**src/rtl/serial_subtractor_ctrl.sv**
```systemverilog
// Bit-serial WIDTH-bit unsigned subtractor (A - B): one 1-bit subtract cell, LSB first, start/busy/done handshake.
// Optional build macro SERIAL_SUB_SATURATE_EN: clamp D to zero whenever the final borrow is set.
module serial_subtractor_ctrl #(
    parameter int WIDTH = 8
) (
    input  logic             clk,
    input  logic             rst_n,
    input  logic             start,
    input  logic [WIDTH-1:0] A,
    input  logic [WIDTH-1:0] B,
    output logic             busy,
    output logic             done,
    output logic [WIDTH-1:0] D,
    output logic             Br
);

    localparam int CW = $clog2(WIDTH) + 1;

    localparam logic [1:0] ST_IDLE = 2'd0;
    localparam logic [1:0] ST_RUN  = 2'd1;
    localparam logic [1:0] ST_DONE = 2'd2;

    // Single-bit subtract stage, returns {borrow_out, difference}
    function automatic logic [1:0] sub_cell(input logic a, input logic b, input logic bin);
        logic diff;
        logic bout;
        diff = a ^ b ^ bin;
        bout = (~a & b) | (~(a ^ b) & bin);
        return {bout, diff};
    endfunction

    logic [1:0]       r_state;
    logic [WIDTH-1:0] r_sha;
    logic [WIDTH-1:0] r_shb;
    logic [WIDTH-1:0] r_res;
    logic             r_bor;
    logic [CW-1:0]    r_cnt;
    logic             r_busy;
    logic             r_done;
    logic [WIDTH-1:0] r_d;
    logic             r_br;

    logic [1:0]       w_cell;
    logic [WIDTH-1:0] w_res_next;
    logic [WIDTH-1:0] w_d_final;
    logic             w_last;

    // Current bit-cell result and the value D would take on the final RUN edge
    always_comb begin
        w_cell     = sub_cell(r_sha[0], r_shb[0], r_bor);
        w_res_next = {w_cell[0], r_res[WIDTH-1:1]};
        w_last     = (r_cnt == CW'(WIDTH - 1));
`ifdef SERIAL_SUB_SATURATE_EN
        if (w_cell[1]) begin
            w_d_final = {WIDTH{1'b0}};
        end else begin
            w_d_final = w_res_next;
        end
`else
        w_d_final = w_res_next;
`endif
    end

    // Sequencer: operand capture, per-bit shift, completion load and done pulse
    always_ff @(posedge clk) begin
        if (!rst_n) begin
            r_state <= ST_IDLE;
            r_sha   <= {WIDTH{1'b0}};
            r_shb   <= {WIDTH{1'b0}};
            r_res   <= {WIDTH{1'b0}};
            r_bor   <= 1'b0;
            r_cnt   <= {CW{1'b0}};
            r_busy  <= 1'b0;
            r_done  <= 1'b0;
            r_d     <= {WIDTH{1'b0}};
            r_br    <= 1'b0;
        end else begin
            case (r_state)
                ST_IDLE: begin
                    r_done <= 1'b0;
                    if (start) begin
                        r_sha   <= A;
                        r_shb   <= B;
                        r_res   <= {WIDTH{1'b0}};
                        r_bor   <= 1'b0;
                        r_cnt   <= {CW{1'b0}};
                        r_busy  <= 1'b1;
                        r_state <= ST_RUN;
                    end else begin
                        r_state <= ST_IDLE;
                    end
                end
                ST_RUN: begin
                    r_sha <= {1'b0, r_sha[WIDTH-1:1]};
                    r_shb <= {1'b0, r_shb[WIDTH-1:1]};
                    r_res <= w_res_next;
                    r_bor <= w_cell[1];
                    r_cnt <= r_cnt + CW'(1);
                    if (w_last) begin
                        r_d     <= w_d_final;
                        r_br    <= w_cell[1];
                        r_busy  <= 1'b0;
                        r_done  <= 1'b1;
                        r_state <= ST_DONE;
                    end else begin
                        r_state <= ST_RUN;
                    end
                end
                ST_DONE: begin
                    r_done  <= 1'b0;
                    r_state <= ST_IDLE;
                end
                default: begin
                    r_busy  <= 1'b0;
                    r_done  <= 1'b0;
                    r_state <= ST_IDLE;
                end
            endcase
        end
    end

    assign busy = r_busy;
    assign done = r_done;
    assign D    = r_d;
    assign Br   = r_br;

endmodule
```
**config.mk**
```make
export PLATFORM = ihp-sg13g2
export DESIGN_NAME = serial_subtractor_ctrl
export DESIGN_NICKNAME = d
export VERILOG_FILES = /design/src/rtl/serial_subtractor_ctrl.sv
export SDC_FILE = /design/constraint.sdc
export NUM_CORES = 1
export LEC_CHECK = 0
export BUFFER_PORTS_ARGS = -buffer_cell sg13g2_buf_4
export CAP_MARGIN = 20
export CORE_AREA = 18 18 113 116
export CTS_BUF_LIST = sg13g2_buf_16
export DETAILED_ROUTE_END_ITERATION = 10
export DIE_AREA = 0 0 131 134
export PLACE_DENSITY = 0.61
export SKIP_CTS_REPAIR_TIMING = 1
export SLEW_MARGIN = 20
export SYNTH_ARGS = -nofsm -noshare
export SYNTH_HDL_FRONTEND = slang
export SYNTH_SLANG_ARGS = --single-unit
```
**constraint.sdc**
```tcl
create_clock -name clk -period 1.1 [get_ports clk]
set_input_delay 0.11 -clock clk [delete_from_list [all_inputs] [get_ports clk]]
set_output_delay 0.11 -clock clk [all_outputs]
set_load 0.02 [all_outputs]
```
==> impl_metrics.toml <==
[cts]
clock_latency_ns = 0.16
clock_sinks = 41
cts-root-buf = "buf_16"
path_clk_slew_ns = 0.02
htree_levels = 3
ctsLongestPathBuffers = 2
cts_tree = "built"
numCtsBuffers = 9

[timing]
drv_fanout = 0
finalClockSkew_ns = 0.002636
finalSetupViolCount = 0
hold_viol_final = 0
fin_crit_sh_pct = 91.23
relSlewSlack_pct = 89.84
tightest_slew_ns = 0.2547
hold_slack_ns = 0.1128
period_needed_ns = 1.004
slew_violations = 0
max_freq_mhz = 996.4
fin_setup_tns_ns = 0

[synth]
synth.top_cell.area_share_pct = 57.84
ys_ff_latch = 41
synthFlopType = "dfrbpq_1"
synth.distinct_cells = 21
syn_area_per_cell_um2 = 17.81
synth_warnings = 1
synthTopCellsByCount = "nor2_1, dfrbpq_1, nor3_1, mux2_1, nand2_1"
ys_seq_area_share_pct = 57.84
yosysTopAreaCell = "dfrbpq_1"
synth_area_um2 = 3473
syn_inst = 195
synthTopCellsByArea = "dfrbpq_1, nor2_1, mux2_1"
synth_most_common_cell = "nor2_1"

[grt]
antenna_found_initial = 0
grt-ovfl-total = 0
grt_pass1_vias = 1566
grt.total_usage_pct = 4.864
grt_pass1_wl_um = 9151
grt_max_degree = 9

[drt]
ant_nets = 0
drt-total-wl_um = 5692
first_pass_iters = 2
route.detailed.drc = 0
wl_per_cell_um = 19.23
drtIter0Drc = 61
num_vias = 1468
via_per_inst = 4.959

[power_and_ir_drop]
peakVddDrop_v = 0.008185
p_int_mw = 3.416
swShare_pct = 15.76
seqPwrFrac_pct = 52.2
p_leak_nw = 292.9
power.density_nw_per_um2 = 853.0
p_comb_share_pct = 5.7
p_switching_uw = 639.0
p_clk_share_pct = 42.1

[worst_setup_path]
crit_path_max_fanout = 5
cp.arrival_ns = 1.04
path_class = "flip-flop to flip-flop"
startpoint_type = "flip-flop"
cp-end-kind = "flip-flop"
rr_worst_depth = 6
worstPathRequired_ns = 1.14

[layout]
antennaDiodeCount = 0
seqCellArea_um2 = 2009
area_delta_synth_final_pct = 36.89
post-route-util_pct = 53.20
multiInputGateArea_um2 = 1341
drive_gt1_share_pct = 15.88
fin_nets = 310
fillers = 502

[placement]
hpwl_um = 4248
finalWeightedCongestion = 0.4535
portBuffers = 29

[floorplan]
die_h_um = 134
num_tap_cells = 0
io_pins = 30
die_area_um2 = 17550
die_x_um = 131
start_util_pct = 38.86
num_rows = 25
core-area_um2 = 8936

[status]
status = "finished clean"

[worst_hold_path]
whs_path_depth = 3
hold_class = "input port to flip-flop"

[run]
max_cap_viol_count = 0
## critical path: stages (launching register included)
cell	delay [ns]
dfrbpq_1	0.21
nand3_1	0.15
nor3_2	0.13
buf_1	0.13
buf_1	0.12
nand2b_1	0.09
a21oi_1	0.06
## through the flow
stage          area, µm²  setup slack [ns]  cells  power (mW)
6_report            4754           0.09643    296       4.055
5_1_grt             4754         -0.006121    296       4.189
4_1_cts             4728           0.08732    293       4.091
3_5_place_dp        4282           0.09375    277       2.361
3_3_place_gp        4282           0.08545    277       2.360
2_1_floorplan       3763            0.1263    235       2.271
## cells by family after synthesis
| family | share of synthesized area (%) |
|---|---|
| AO/OA/AOI/OAI | 7.668 |
| XOR/XNOR | 1.254 |
| other | 0.2090 |
| flip-flops | 57.84 |
| buffers and inverters | 3.396 |
| multiplexers | 7.838 |
| AND/OR/NAND/NOR | 21.79 |
## path summary, 6_finish.rpt
check,slack [ns],endpoint,start
setup / recovery,0.1,D[6],r_cnt[1]
hold / removal,0.11,r_state[0],rst_n
setup reg to reg,0.1,D[6],r_cnt[1]
hold reg to reg,0.30,D[0],r_res[1]
## sequential cells by signal, indices dropped and copies added (netlist names)
register  flops
busy          1
r_bor         1
done          1
r_shb         8
r_state       2
r_cnt         4
r_res         7
D             8
Br            1
r_sha         8
## routing by layer
metal	routed length (µm)	vias to the layer above	part of all wire, %	global-route usage (%)
Metal2	3266	616	57	12.87
Metal3	2422	2	43	7.373
Metal1	-	850	-	-
Metal4	2	0	0.035	0
Metal5	0	-	0	0
## cell type report
type                    instances  share of cell area [%]
multi-input cells             140                   28.21
tie cells                      41                   6.260
clock buffers                   9                   8.588
clock inverters                 7                  0.8015
inverters                       2                  0.2290
flip-flops and latches         41                   42.25
repair buffers                 56                   13.66
## power groups by stage
stage	sequential [mW]	combinational, mW	clock (mW)
global placement	2.13	0.231	0
finish	2.12	0.232	1.71
global route	2.12	0.262	1.81
floorplan	2.12	0.147	0
detailed placement	2.13	0.231	0
CTS	2.12	0.232	1.74
## cell usage in the layout (no fill, tap or decap), drive strengths merged, types with 3 or more instances in the layout
master and count:
mux2 15, nand2 14, nand2b 10, a21oi 12, dfrbpq 41, o21ai 3, nor2 48, a22oi 12
nor3 17, buf 65, inv 9, tiehi 41, xnor2 3
No activity file was read; power rests on OpenSTA's default activity.
